$ cat src/rtl/ip_feeder.sv
// ip_feeder: streams 4-lane x/w chunks into an external inner-product unit,
// carries the running partial sum between chunks and returns the final dot
// product over a valid/ready result handshake.
// Optional feature: define IP_FEEDER_BIAS_EN to add a bias input that seeds
// the accumulation (first chunk then adds bias, zero chunks returns bias).
module ip_feeder #(
  parameter int unsigned bitwidth = 8,
  parameter int unsigned cntwidth = 8
) (
  input  logic                  clk,
  input  logic                  reset,
  input  logic                  start,
  input  logic [cntwidth-1:0]   num_chunks,
`ifdef IP_FEEDER_BIAS_EN
  input  logic [bitwidth-1:0]   bias,
`endif
  input  logic [4*bitwidth-1:0] in_x,
  input  logic [4*bitwidth-1:0] in_w,
  input  logic                  in_valid,
  output logic                  in_ready,
  output logic [bitwidth-1:0]   x_0,
  output logic [bitwidth-1:0]   x_1,
  output logic [bitwidth-1:0]   x_2,
  output logic [bitwidth-1:0]   x_3,
  output logic [bitwidth-1:0]   w_0,
  output logic [bitwidth-1:0]   w_1,
  output logic [bitwidth-1:0]   w_2,
  output logic [bitwidth-1:0]   w_3,
  output logic [bitwidth-1:0]   psum,
  output logic                  sel,
  input  logic [bitwidth-1:0]   sum,
  output logic [bitwidth-1:0]   result,
  output logic                  result_valid,
  input  logic                  result_ready,
  output logic                  busy
);

  typedef enum logic [1:0] {
    IDLE = 2'd0,
    RUN  = 2'd1,
    DONE = 2'd2
  } state_e;

`ifdef IP_FEEDER_BIAS_EN
  localparam bit BiasEn = 1'b1;
  logic [bitwidth-1:0] init_val;
  assign init_val = bias;
`else
  localparam bit BiasEn = 1'b0;
  logic [bitwidth-1:0] init_val;
  assign init_val = '0;
`endif

  state_e              state_q, state_d;
  logic [cntwidth-1:0] remaining_q, remaining_d;
  logic [bitwidth-1:0] psum_q, psum_d;
  logic                first_q, first_d;
  logic [bitwidth-1:0] result_q, result_d;
  logic                result_valid_q, result_valid_d;
  logic                in_ready_q, in_ready_d;
  logic                busy_q, busy_d;
  logic                accept;

  assign accept = in_ready_q & in_valid;

  // Next-state and next-register computation for the feeder FSM.
  always_comb begin
    state_d     = state_q;
    remaining_d = remaining_q;
    psum_d      = psum_q;
    first_d     = first_q;
    result_d    = result_q;
    unique case (state_q)
      IDLE: begin
        if (start) begin
          remaining_d = num_chunks;
          psum_d      = init_val;
          first_d     = 1'b1;
          if (num_chunks == '0) begin
            result_d = init_val;
            state_d  = DONE;
          end else begin
            state_d = RUN;
          end
        end
      end
      RUN: begin
        if (accept) begin
          psum_d      = sum;
          first_d     = 1'b0;
          remaining_d = remaining_q - cntwidth'(1);
          if (remaining_q == cntwidth'(1)) begin
            result_d = sum;
            state_d  = DONE;
          end
        end
      end
      DONE: begin
        if (result_ready) state_d = IDLE;
      end
      default: state_d = IDLE;
    endcase
    in_ready_d     = (state_d == RUN);
    busy_d         = (state_d != IDLE);
    result_valid_d = (state_d == DONE);
  end

  // State and registered-output flops with synchronous reset.
  always_ff @(posedge clk) begin
    if (reset) begin
      state_q        <= IDLE;
      remaining_q    <= '0;
      psum_q         <= '0;
      first_q        <= 1'b1;
      result_q       <= '0;
      result_valid_q <= 1'b0;
      in_ready_q     <= 1'b0;
      busy_q         <= 1'b0;
    end else begin
      state_q        <= state_d;
      remaining_q    <= remaining_d;
      psum_q         <= psum_d;
      first_q        <= first_d;
      result_q       <= result_d;
      result_valid_q <= result_valid_d;
      in_ready_q     <= in_ready_d;
      busy_q         <= busy_d;
    end
  end

  // Lane fan-out and partial-sum feed to the inner-product unit, live only in RUN.
  always_comb begin
    x_0  = '0;
    x_1  = '0;
    x_2  = '0;
    x_3  = '0;
    w_0  = '0;
    w_1  = '0;
    w_2  = '0;
    w_3  = '0;
    psum = '0;
    sel  = 1'b0;
    if (state_q == RUN) begin
      x_0  = in_x[0*bitwidth +: bitwidth];
      x_1  = in_x[1*bitwidth +: bitwidth];
      x_2  = in_x[2*bitwidth +: bitwidth];
      x_3  = in_x[3*bitwidth +: bitwidth];
      w_0  = in_w[0*bitwidth +: bitwidth];
      w_1  = in_w[1*bitwidth +: bitwidth];
      w_2  = in_w[2*bitwidth +: bitwidth];
      w_3  = in_w[3*bitwidth +: bitwidth];
      psum = psum_q;
      sel  = BiasEn | ~first_q;
    end
  end

  assign in_ready     = in_ready_q;
  assign busy         = busy_q;
  assign result       = result_q;
  assign result_valid = result_valid_q;

endmodule

$ cat config.mk
export PLATFORM = ihp-sg13g2
export DESIGN_NAME = ip_feeder
export DESIGN_NICKNAME = d
export VERILOG_FILES = /design/src/rtl/ip_feeder.sv
export SDC_FILE = /design/constraint.sdc
export NUM_CORES = 1
export LEC_CHECK = 0
export ABC_AREA = 1
export BUFFER_PORTS_ARGS = -buffer_cell sg13g2_buf_4
export CORE_MARGIN = 20
export CORE_UTILIZATION = 42
export DETAILED_ROUTE_END_ITERATION = 10
export PLACE_DENSITY = 0.79
export SYNTH_ARGS = -nofsm -noshare
export SYNTH_HDL_FRONTEND = slang
export SYNTH_SLANG_ARGS = --single-unit
$ cat constraint.sdc
create_clock -name clk -period 1.4 [get_ports clk]
set_clock_uncertainty 0.15 [all_clocks]
set_input_delay 0.28 -clock clk [delete_from_list [all_inputs] [get_ports clk]]
set_output_delay 0.28 -clock clk [all_outputs]
set_load 0.03 [all_outputs]
==> results by stage, run 1 <==
STA:
- The actual slew at the worst max-slew pin is 0.1771 ns.
- The portion of the clock cycle consumed by the worst path in the final layout is 0.9948.
- The worst relative slew slack is 0.9294.
- The post-route minimum period is 1.393 ns.
- The max-fanout violation count was 0.
- The setup-violating endpoint count in the final report is 0.
- The total count of hold-check failures in the final report was 0.
- Setup repair after global routing could not meet its margin everywhere.
- The final max-slew violation count was 0.
- The maximum clock frequency is 718.0 MHz.

Synthesis:
- The most frequently used flop master after synthesis is dfrbpq_1.
- Yosys attributes the largest share of cell area to dfrbpq_1 39%, nor2b_1 18%, nand2_1 9.6%.
- The average instance area after synthesis is 12.86 um^2.
- For this run, the number of Yosys warnings is 1.
- The cell count after synthesis is 271.
- The synthesized netlist contains 25 unique library cells.
- The fraction of the yosys area taken by sequential cells is 0.3935.
- Of the post-synthesis cell area, the dominant cell type holds 0.3935.
- The commonest cells after synthesis are 71 x nor2b_1, 46 x nand2_1, 30 x nor2_1.
- The number of synthesized register bits is 28.
- The cell taking the most area after synthesis is dfrbpq_1.
- The mapped netlist covers 3485 um^2.
- The most frequently used cell type in the post-synthesis netlist is nor2b_1.

Finish:
- The area of the multi-input gates is 1941 um^2.
- Of the cells placed in the final design, the portion with a size suffix greater than 1 is 0.4807.
- Registers take 1374 um^2.
- The number of fillers in the final layout is 306.
- The utilization after layout is 0.8571.
- The area growth from synthesis to final layout is 93.96%.
- The final instance area is 6760 um^2.
- The antenna diode count is 0.
- The number of nets in the layout is 578.

Drt:
- The detailed router finished its first iteration with 114 violations.
- The detail route stage leaves a number of antenna-violating nets equal to 0.
- The number of optimization iterations in the first detailed-route pass is 4.
- The final route contains 2,456 vias.
- The DRC violation count after routing is 0.
- The routed design has 13,650 um of wire.
- After detailed routing, the average wire length per cell comes to 27.81 um.
- Using the TritonRoute via totals, the vias-per-cell ratio works out to 5.002.

Setup path:
- The data arrival time at the worst-slack endpoint is 0.96 ns.
- The worst setup path is captured at a primary output.
- Of all nets on the critical path, the largest fanout is 8.
- The required time of the critical path is 0.97 ns.
- The category of the most critical setup path is reg -> out.
- STA classifies the critical path startpoint as a flip-flop.

Clocking:
- The clock drives 28 sinks.
- The total clock buffers created by CTS is 5.
- Clock-pin slew was measured on the worst setup and hold paths at 0.05 ns.
- The number of H-tree levels is 2.
- The tree is rooted in a buf_4.
- The insertion delay of the later-clocked pin in the worst-skew pair is 0.20 ns.
- Counting along the longest clock path gives a buffer depth of 2.
- TritonCTS built the clock tree.

Place:
- The weighted congestion reported at the end of routability-driven placement is 0.6285.
- After legalization and detailed placement, the total HPWL measured 11,340 um.
- In this run the cell area measured after placement is 6196 um^2.
- The count of buffers from port buffering is 168.

Power and ir drop:
- Of the total power, registers draw 0.504.
- The power density normalized to cell area is 344.7 nW/um^2.
- The static leakage is 0.1499 uW.
- The overall power after layout is 2330 uW.
- Across the VDD grid, the largest voltage drop is 5.730 mV.
- The proportion of power drawn by the clock network is 0.129.
- The net switching power is 601.1 uW.
- Of the total power, the share spent switching nets is 0.2579.
- The relative contribution of combinational cells to total power is 0.367.
- The internal power of the cells totals 1729 uW.

Floorplanning:
- The overall die area is 17,190 um^2.
- The horizontal die dimension is 131.1 um.
- The die is 131.1 um tall.
- The tap cell count is 0.
- The starting utilization of the core area is 0.4419.
- The floorplan core area is 7887 um^2.
- 169 I/O pins were placed.
- Row generation in the floorplan step produced 23 rows.

GRT:
- The total track usage is 0.09927.
- The number of global-route vias before repair is 2,377.
- In the global route stage, Metal2 resource usage came out at 0.2616.
- The maximum number of pins on one net before global-route repair is 9.
- The residual overflow from global routing is 0.
- The number of antenna violations at the first check in global routing is 0.
- In the global route stage, Metal4 resource usage came out at 0.
- The first global-routing pass estimated 18,660 um of wire.
- The layer flagged by global routing as most heavily used is Metal2.
- In the global route stage, Metal3 resource usage came out at 0.1499.

Outcome:
- The flow ran to the end, and the final reports show no timing, DRC or antenna violations.

Worst hold path:
- The path class of the tightest hold or removal check is in -> reg.

Run:
- Across the run, the number of max-cap violations was 0.
cell type report:
type                       instances  share of cell area
sequential                        28              0.2032
tie                               28             0.03006
clock buffer                       5             0.01074
timing repair buffer             203              0.4522
inverter                          17             0.01664
multi-input combinational        210              0.2872
flip-flops by register name, indices dropped and copies added (netlist names):
name          flops
result_valid      1
state_q           1
psum_q            8
remaining_q       8
busy              1
result            8
first_q           1
stage by stage:
step / hold slack (ns) / instances / setup slack, ns / setup TNS (ns)
after floorplan: 0.1180 / 298 / -0.03761 / -2.632
after global placement: 0.1321 / 481 / 0.1005 / 0
after detailed placement: 0.1423 / 481 / 0.01888 / 0
after CTS: 0.07697 / 490 / -0.008215 / -0.02167
after global routing: 0.07818 / 491 / -0.05287 / -0.7792
final: 0.07848 / 491 / 0.007297 / 0
timing repair:
action	CTS	global route
setup buffers	4	1
gates resized for setup	18	62
endpoints found under the hold margin	0	0
hold buffers	0	0
pin swaps	1	1
cloned	0	0
endpoints found under the setup margin	64	61
per-layer routing:
metal	routed length, um	vias up
Metal1	-	1283
Metal2	7582	1096
Metal3	5656	75
Metal4	411	2
Metal5	3	-
layout by cell type, fill, tap and decap left out, types with 3 or more instances in the layout:
master and count:
a21o_1 3, a21oi_1 19, buf_1 19, buf_2 6, buf_4 152, buf_8 31, dfrbpq_1 27, inv_1 12
inv_4 3, nand2_1 46, nand2_2 3, nand2b_1 3, nand3_1 8, nand3b_1 4, nor2_1 30, nor2_2 5
nor2b_1 39, nor2b_2 33, o21ai_1 12, tiehi 28
worst max-delay path, stage by stage (launching register included):
cell and delay [ns]:
dfrbpq_2 0.21, inv_4 0.03, nor2_2 0.08, inv_4 0.07
buf_8 0.09, buf_4 0.09, nor2b_1 0.07, buf_4 0.13
worst paths after layout:
check / startpoint / to / slack (ns) / cells after the start
max: state_q[0] / w_0[7] / 0.007 / 7
min: reset / remaining_q[4] / 0.08 / 2
max reg2reg: state_q[0] / result[7] / 0.09 / 9
min reg2reg: psum_q[6] / psum_q[6] / 0.15 / 2
power groups by stage:
| stage | registers, uW | logic, uW | clock network (uW) |
|---|---|---|---|
| 6_report | 1170 | 856 | 301 |
| 5_1_grt | 1180 | 903 | 328 |
| 4_1_cts | 1170 | 755 | 304 |
| 3_5_place_dp | 1190 | 730 | 0 |
| 3_3_place_gp | 1190 | 713 | 0 |
| 2_1_floorplan | 1190 | 373 | 0 |
kinds of logic after synthesis:
| kind of cell | Yosys count | synth area share |
|---|---|---|
| AO/OA/AOI/OAI | 35 | 0.09473 |
| XOR/XNOR | 2 | 0.008329 |
| buffers and inverters | 32 | 0.08069 |
| flip-flops | 28 | 0.3935 |
| other | 1 | 0.002082 |
| AND/OR/NAND/NOR | 173 | 0.4206 |
No activity file was read; power rests on OpenSTA's default activity.
==> run 2: changes to the inputs <==
==> constraint.sdc (replaced) <==
create_clock -name clk -period 1.4 [get_ports clk]
set_clock_uncertainty 0.15 [all_clocks]
set_input_delay 0.14 -clock clk [delete_from_list [all_inputs] [get_ports clk]]
set_output_delay 0.14 -clock clk [all_outputs]
set_load 0.03 [all_outputs]
==> run 2 against run 1 <==
  * Setup slack better by 0.053 ns
  * Clock-buffer cell count unchanged
  * Clock power up 3%
  * Cell count up 1.4%
==> results by stage, run 2 (same netlist as run 1, synthesis figures left out) <==
Clocking:
- The number of H-tree levels is 2 (unchanged).
- The clock-pin slew on the worst setup and hold paths is 0.06 ns (about the same).
- The number of buffers between clock root and the deepest sink came to 2 (unchanged).
- CTS placed an instance of buf_4 at the clock tree root.
- The total clock buffers created by CTS is 5 (unchanged).
- The insertion delay of the later-clocked pin in the worst-skew pair came to 0.20 ns (about the same).
- The TritonCTS sink count is 28 (unchanged).
- The CTS tree is done.

STA:
- The max-fanout violation count is 0 (unchanged).
- The maximum clock frequency is 746.7 MHz (+4.0%).
- The final max-slew violation count came to 0 (unchanged).
- The portion of the clock cycle consumed by the worst path in the final layout is 0.9566 (-0.03817).
- The actual slew at the worst max-slew pin came to 0.1806 ns (+0.003473 ns).
- The total count of hold-check failures in the final report was 0 (unchanged).
- The setup-violating endpoint count in the final report was 0 (unchanged).
- The post-route minimum period came to 1.339 ns (-0.05343 ns).
- The worst relative slew slack is 0.9280 (-0.001385).
- The total negative slack for setup checks is 0 ns (unchanged).

Power and ir drop:
- The switching fraction of total power is 0.2590 (+0.001044).
- The fraction of power consumed by sequential logic came to 0.523 (+0.019).
- The relative contribution of combinational cells to total power came to 0.338 (-0.029).
- The overall power after layout is 2242 uW (-3.8%).
- The maximum resistive drop on vdd is 4.684 mV (-18%).
- The proportion of power drawn by the clock network was 0.138 (+0.009).
- The power density normalized to cell area was 346.8 nW/um^2 (+0.62%).
- The static leakage was 0.1531 uW (+2.1%).
- The net switching power was 580.7 uW (-3.4%).
- The cell-internal power came to 1661 uW (-3.9%).

Run:
- The count of maximum capacitance violations is 0 (unchanged).

Setup path:
- The data arrival time at the worst-slack endpoint is 1.05 ns (+0.09 ns).
- The required time of the critical path came to 1.11 ns (+0.14 ns).
- The worst reg-to-reg path cell count is 7 (-2).
- The worst setup path is captured at a primary output.
- The capturing point of the worst reg2reg path is psum_q[4].
- Following the worst setup path forward leads to its endpoint at w_2[6].
- The worst setup path is of the reg -> out kind.
- The startpoint of the most critical register-to-register path is state_q[0].
- The most critical setup path has its startpoint at state_q[0].
- The flop-to-flop setup slack is 0.10 ns (about the same).
- The maximum fanout along the worst path is 8 (unchanged).
- STA classifies the critical path startpoint as a flip-flop.

Drt:
- The DRC violation count after routing is 0 (unchanged).
- The first-iteration detailed-routing DRC count came to 81 (-29%).
- The detailed-route vias per instance came to 4.833 (-3.4%).
- The total Metal4 wirelength after detailed routing was 243 um (-41%).
- The detailed-routing wirelength on Metal2 was 7145 um (-5.8%).
- The total number of vias is 2,407 (-2.0%).
- The number of nets with antenna violations after detailed routing is 0 (unchanged).
- The aggregate routed wire length is 13,040 um (-4.5%).
- The number of optimization iterations in the first detailed-route pass is 4 (unchanged).
- The amount of wire on Metal3 after detailed routing is 5646 um (-0.18%).
- The post-detailed-route wirelength per cell is 26.17 um (-5.9%).

Finish:
- From synthesis to final layout, the design area changed by 85.48%.
- The fraction of layout instances using a drive strength above 1 is 0.3976 (-0.08306).
- Leaving out fill and tap cells, the most frequent cell in the layout is buf_4.
- The antenna diode count is 0 (unchanged).
- The area of the multi-input gates came to 1829 um^2 (-5.8%).
- The number of fillers in the final layout was 342 (+12%).
- The sequential cell area is 1374 um^2 (unchanged).
- The number of nets in the layout is 585 (+1.2%).
- The library cells used most frequently in the layout, excluding fill and tap cells, are 179 x buf_4, 71 x nor2b_1, 45 x nand2_1, 30 x nor2_1, 28 x tiehi.

GRT:
- The total track usage is 0.09963 (+0.0003512).
- The wire length of the first global-routing pass was 18,690 um (+0.19%).
- The residual overflow from global routing is 0 (unchanged).
- The maximum number of pins on one net before global-route repair is 9 (unchanged).
- The number of global-route vias before repair is 2,366 (-0.46%).
- The number of antenna violations at the first check in global routing is 0 (unchanged).

Floorplanning:
- The total I/O pin count is 169 (unchanged).
- The starting utilization of the core area is 0.4419 (unchanged).
- The tap cell count is 0 (unchanged).
- The floorplan core area is 7887 um^2 (unchanged).
- The floorplan row count is 23 (unchanged).
- The overall die area was 17,190 um^2 (unchanged).
- The vertical die dimension is 131.1 um (unchanged).
- The horizontal die dimension came to 131.1 um (unchanged).

Outcome:
- The flow ran to the end, and the final reports show no timing, DRC or antenna violations.

Place:
- The weighted congestion reported at the end of routability-driven placement is 0.6263 (-0.35%).
- The count of buffers from port buffering is 168 (unchanged).
- The placed wire-length estimate after detailed placement came to 11,240 um (-0.89%).

Worst hold path:
- The path class of the tightest hold or removal check is in -> reg.
## run 2: stage by stage
step                utilization  hold WS (ns)  instance area [um^2]  worst slack, ns  std cells
floorplan                     -       0.04272                  3681           0.1024        298
global placement         0.7803        0.1388                  6154           0.1530        479
detailed placement       0.7803        0.1377                  6154           0.1085        479
CTS                      0.8095       0.02304                  6385         0.006954        493
global route             0.8196       0.02747                  6465        -0.008765        498
finish                   0.8196       0.01587                  6465          0.06073        498
## run 2: per-layer routing
metal,global-route usage,share of wire,up-vias
Metal3,0.1505,0.43,47
Metal2,0.2616,0.55,1070
Metal1,-,-,1290
Metal4,0.0008174,0.019,0
Metal5,0,0,-
## run 2: worst min path at each step
stage,startpoint,endpoint,slack (ns),depth (start not counted)
floorplan,reset,remaining_q[5],0.04,1
global placement,psum_q[6],psum_q[6],0.14,2
detailed placement,psum_q[6],psum_q[6],0.14,2
CTS,num_chunks[0],remaining_q[0],0.02,3
global route,sum[6],result[6],0.03,4
finish,num_chunks[0],remaining_q[0],0.02,3
## run 2: power groups by stage
stage / sequential, uW / combinational [uW] / clock [uW]
after floorplan: 1190 / 373 / 0
after global placement: 1190 / 705 / 0
after detailed placement: 1190 / 720 / 0
after CTS: 1170 / 743 / 315
after global routing: 1180 / 807 / 339
final: 1170 / 758 / 310
## run 2: final cells by class
class / count / share of cell area
clock buffers: 5 / 0.01123
repair buffers: 210 / 0.4446
flip-flops and latches: 28 / 0.2125
inverters: 17 / 0.01740
multi-input cells: 210 / 0.2829
tie cells: 28 / 0.03143
## run 2: critical path: stages, from the launching register on
cell and delay [ns]:
dfrbpq_2 0.22, inv_4 0.04, nor2_2 0.09, inv_4 0.06, buf_2 0.11, buf_4 0.10, nor2b_1 0.09, buf_4 0.14
## run 2: timing repair
action | in CTS | in global routing
hold buffers | 9 | 0
gates resized for setup | 6 | 10
setup endpoints to repair | 49 | 56
hold endpoints to repair | 12 | 0
pin swaps | 0 | 2
setup buffers | 0 | 5
==> run 3: changes to the inputs <==
--- a/config.mk
+++ b/config.mk
@@ -7,6 +7,7 @@
 export LEC_CHECK = 0
 export ABC_AREA = 1
 export BUFFER_PORTS_ARGS = -buffer_cell sg13g2_buf_4
+export CORE_ASPECT_RATIO = 1.5
 export CORE_MARGIN = 20
 export CORE_UTILIZATION = 42
 export DETAILED_ROUTE_END_ITERATION = 10
==> run 3 against run 2 <==
  * Core utilization rose by 0.50 points
  * Cell count fell by 0.60%
  * Critical path type is now in -> reg
  * Cell area fell by 0.20%
==> results by stage, run 3 (same netlist as run 1, synthesis figures left out) <==
Setup path:
- The flop-to-flop setup slack is 0.11 ns (about the same).
- The maximum fanout along the worst path is 6 (-2).
- The worst reg-to-reg path cell count came to 10 (+3).
- The data arrival time at the worst-slack endpoint is 1.29 ns (+0.24 ns).
- The capturing point of the worst reg2reg path is psum_q[2].
- The slowest cell on the critical path is dlygate4sd3_1.
- The category of the most critical setup path is in -> reg.
- The critical path goes through dlygate4sd3_1 > buf_4 > nand3b_1 > nor2_1 > nand2_1 > nand2_2 > buf_1 > nor2_1 > nor2_1.
- The delay contributed by the slowest stage of the critical path is 0.38 ns (+0.16 ns).
- The most critical setup path has its endpoint at result[4].
- The most repeated library cell on the critical path is nor2_1.
- The element type at the critical path start is a primary input.
- The required time of the critical path is 1.32 ns (+0.21 ns).
- The worst register-to-register path begins at state_q[0].
- The start point of the critical path is num_chunks[2].
- The worst setup path is captured at a flip-flop.

STA:
- The final max-slew violation count was 0 (unchanged).
- The actual slew at the worst max-slew pin was 0.1651 ns (-0.01547 ns).
- The maximum clock frequency is 730.0 MHz (-2.2%).
- Setup repair after global routing left no endpoint under its margin.
- The total negative slack for setup checks is 0 ns (unchanged).
- The portion of the clock cycle consumed by the worst path in the final layout is 0.9785 (+0.02183).
- The post-route minimum period is 1.370 ns (+0.03056 ns).
- The worst relative slew slack came to 0.9341 (+0.006170).
- The setup-violating endpoint count in the final report came to 0 (unchanged).
- The max-fanout violation count was 0 (unchanged).
- The total count of hold-check failures in the final report is 0 (unchanged).

Drt:
- The first-iteration detailed-routing DRC count is 134 (+65%).
- The total number of vias came to 2,392 (-0.62%).
- The aggregate routed wire length is 12,720 um (-2.4%).
- The amount of wire on Metal3 after detailed routing was 6131 um (+8.6%).
- The DRC violation count after routing is 0 (unchanged).
- The number of optimization iterations in the first detailed-route pass came to 4 (unchanged).
- The detailed-routing wirelength on Metal2 is 6493 um (-9.1%).
- The detailed-route vias per instance is 4.832 (about the same).
- The total Metal4 wirelength after detailed routing is 100 um (-59%).
- The number of nets with antenna violations after detailed routing is 0 (unchanged).
- The post-detailed-route wirelength per cell is 25.71 um (-1.8%).

Clocking:
- The number of H-tree levels is 2 (unchanged).
- The number of buffers between clock root and the deepest sink is 2 (unchanged).
- The total clock buffers created by CTS came to 5 (unchanged).
- The clock-pin slew on the worst setup and hold paths is 0.06 ns (about the same).
- The CTS tree is done.
- The tree is rooted in a buf_4.
- The insertion delay of the later-clocked pin in the worst-skew pair is 0.20 ns (about the same).
- The TritonCTS sink count came to 28 (unchanged).

GRT:
- The wire length of the first global-routing pass is 18,010 um (-3.7%).
- The maximum number of pins on one net before global-route repair came to 9 (unchanged).
- The number of global-route vias before repair is 2,326 (-1.7%).
- The total track usage is 0.09704 (-0.002589).
- The number of antenna violations at the first check in global routing is 0 (unchanged).
- The residual overflow from global routing is 0 (unchanged).

Finish:
- The antenna diode count is 0 (unchanged).
- The final instance area is 6452 um^2 (-0.20%).
- The sequential cell area is 1374 um^2 (unchanged).
- The fraction of layout instances using a drive strength above 1 is 0.4081 (+0.01049).
- Leaving out fill and tap cells, the most frequent cell in the layout is buf_4.
- In the layout the commonest cells are 179 x buf_4, 70 x nor2b_1, 46 x nand2_1, 30 x nor2_1, 28 x tiehi.
- The area of the multi-input gates was 1829 um^2 (unchanged).
- Relative to the synthesized area, the layout overhead comes to 85.11%.
- The number of fillers in the final layout was 362 (+5.8%).
- The number of nets in the layout came to 582 (-0.51%).

Place:
- The weighted congestion reported at the end of routability-driven placement came to 0.5277 (-16%).
- The count of buffers from port buffering came to 168 (unchanged).
- The placed wire-length estimate after detailed placement is 10,970 um (-2.4%).
- The area of placed instances came to 6164 um^2 (+0.15%).

Power and ir drop:
- The proportion of power drawn by the clock network was 0.138 (about the same).
- The net switching power came to 573.4 uW (-1.3%).
- The switching fraction of total power is 0.2564 (-0.002622).
- The relative contribution of combinational cells to total power is 0.336 (-0.002).
- The power density normalized to cell area was 346.6 nW/um^2 (about the same).
- The static leakage is 0.1480 uW (-3.3%).
- The fraction of power consumed by sequential logic came to 0.526 (+0.003).
- The maximum resistive drop on vdd is 4.260 mV (-9.1%).
- The cell-internal power was 1663 uW (about the same).

Run:
- The count of maximum capacitance violations is 0 (unchanged).

Worst hold path:
- The worst hold-check path type is in -> reg.
- The critical hold path startpoint is num_chunks[0].

Floorplanning:
- The total I/O pin count is 169 (unchanged).
- The floorplan row count is 28 (+22%).
- The horizontal die dimension is 114.4 um (-13%).
- The starting utilization of the core area is 0.4455 (+0.003587).
- The floorplan core area came to 7824 um^2 (-0.81%).
- The vertical die dimension came to 151.6 um (+16%).
- The overall die area is 17,340 um^2 (+0.88%).
- The tap cell count came to 0 (unchanged).

Outcome:
- The run finished with clean final reports.
[run 3: how the worst min path moves through the flow]
stage / slack [ns] / endpoint / cells after the start
floorplan: 0.04 / remaining_q[5] / 1
global placement: 0.14 / psum_q[4] / 2
detailed placement: 0.14 / psum_q[4] / 2
CTS: 0.02 / remaining_q[3] / 3
global route: 0.03 / remaining_q[3] / 3
finish: 0.02 / remaining_q[0] / 3
[run 3: layout make-up]
class,count,area share
sequential,28,0.2129
tie,28,0.03150
clock buffer,5,0.01125
timing repair buffer,207,0.4440
inverter,17,0.01687
multi-input combinational,210,0.2835
[run 3: layer usage]
metal	global-route usage	share of wire	vias up
Metal1	-	-	1287
Metal2	0.2392	0.51	1082
Metal3	0.1560	0.48	23
Metal4	0	0.0079	0
Metal5	0	0	-
[run 3: worst max-delay path: cells and delay by family]
kind / cells / cell delay [ns]
and+or+nand+nor: 6 / 0.55
buffers and inverters: 3 / 0.59
[run 3: repair_timing]
action,in CTS,in global routing
setup buffers,1,3
endpoints found under the hold margin,9,0
resized for setup,4,14
pin swaps,1,1
hold buffers,8,0
setup endpoints to repair,51,61
[run 3: power by group through the flow]
stage | clock (uW) | combinational (uW) | sequential (uW)
2_1_floorplan | 0 | 373 | 1190
3_3_place_gp | 0 | 703 | 1190
3_5_place_dp | 0 | 713 | 1190
4_1_cts | 312 | 735 | 1170
5_1_grt | 341 | 805 | 1180
6_report | 309 | 752 | 1180
[run 3: through the flow]
step	power, uW	setup slack (ns)	util	hold slack (ns)	cells
finish	2236	0.03017	0.8247	0.02159	495
global route	2325	0.006839	0.8247	0.02739	495
CTS	2222	0.01320	0.8156	0.01796	492
detailed placement	1903	0.1420	0.7878	0.1383	478
global placement	1891	0.1939	0.7878	0.1359	478
floorplan	1562	0.1024	-	0.04272	298
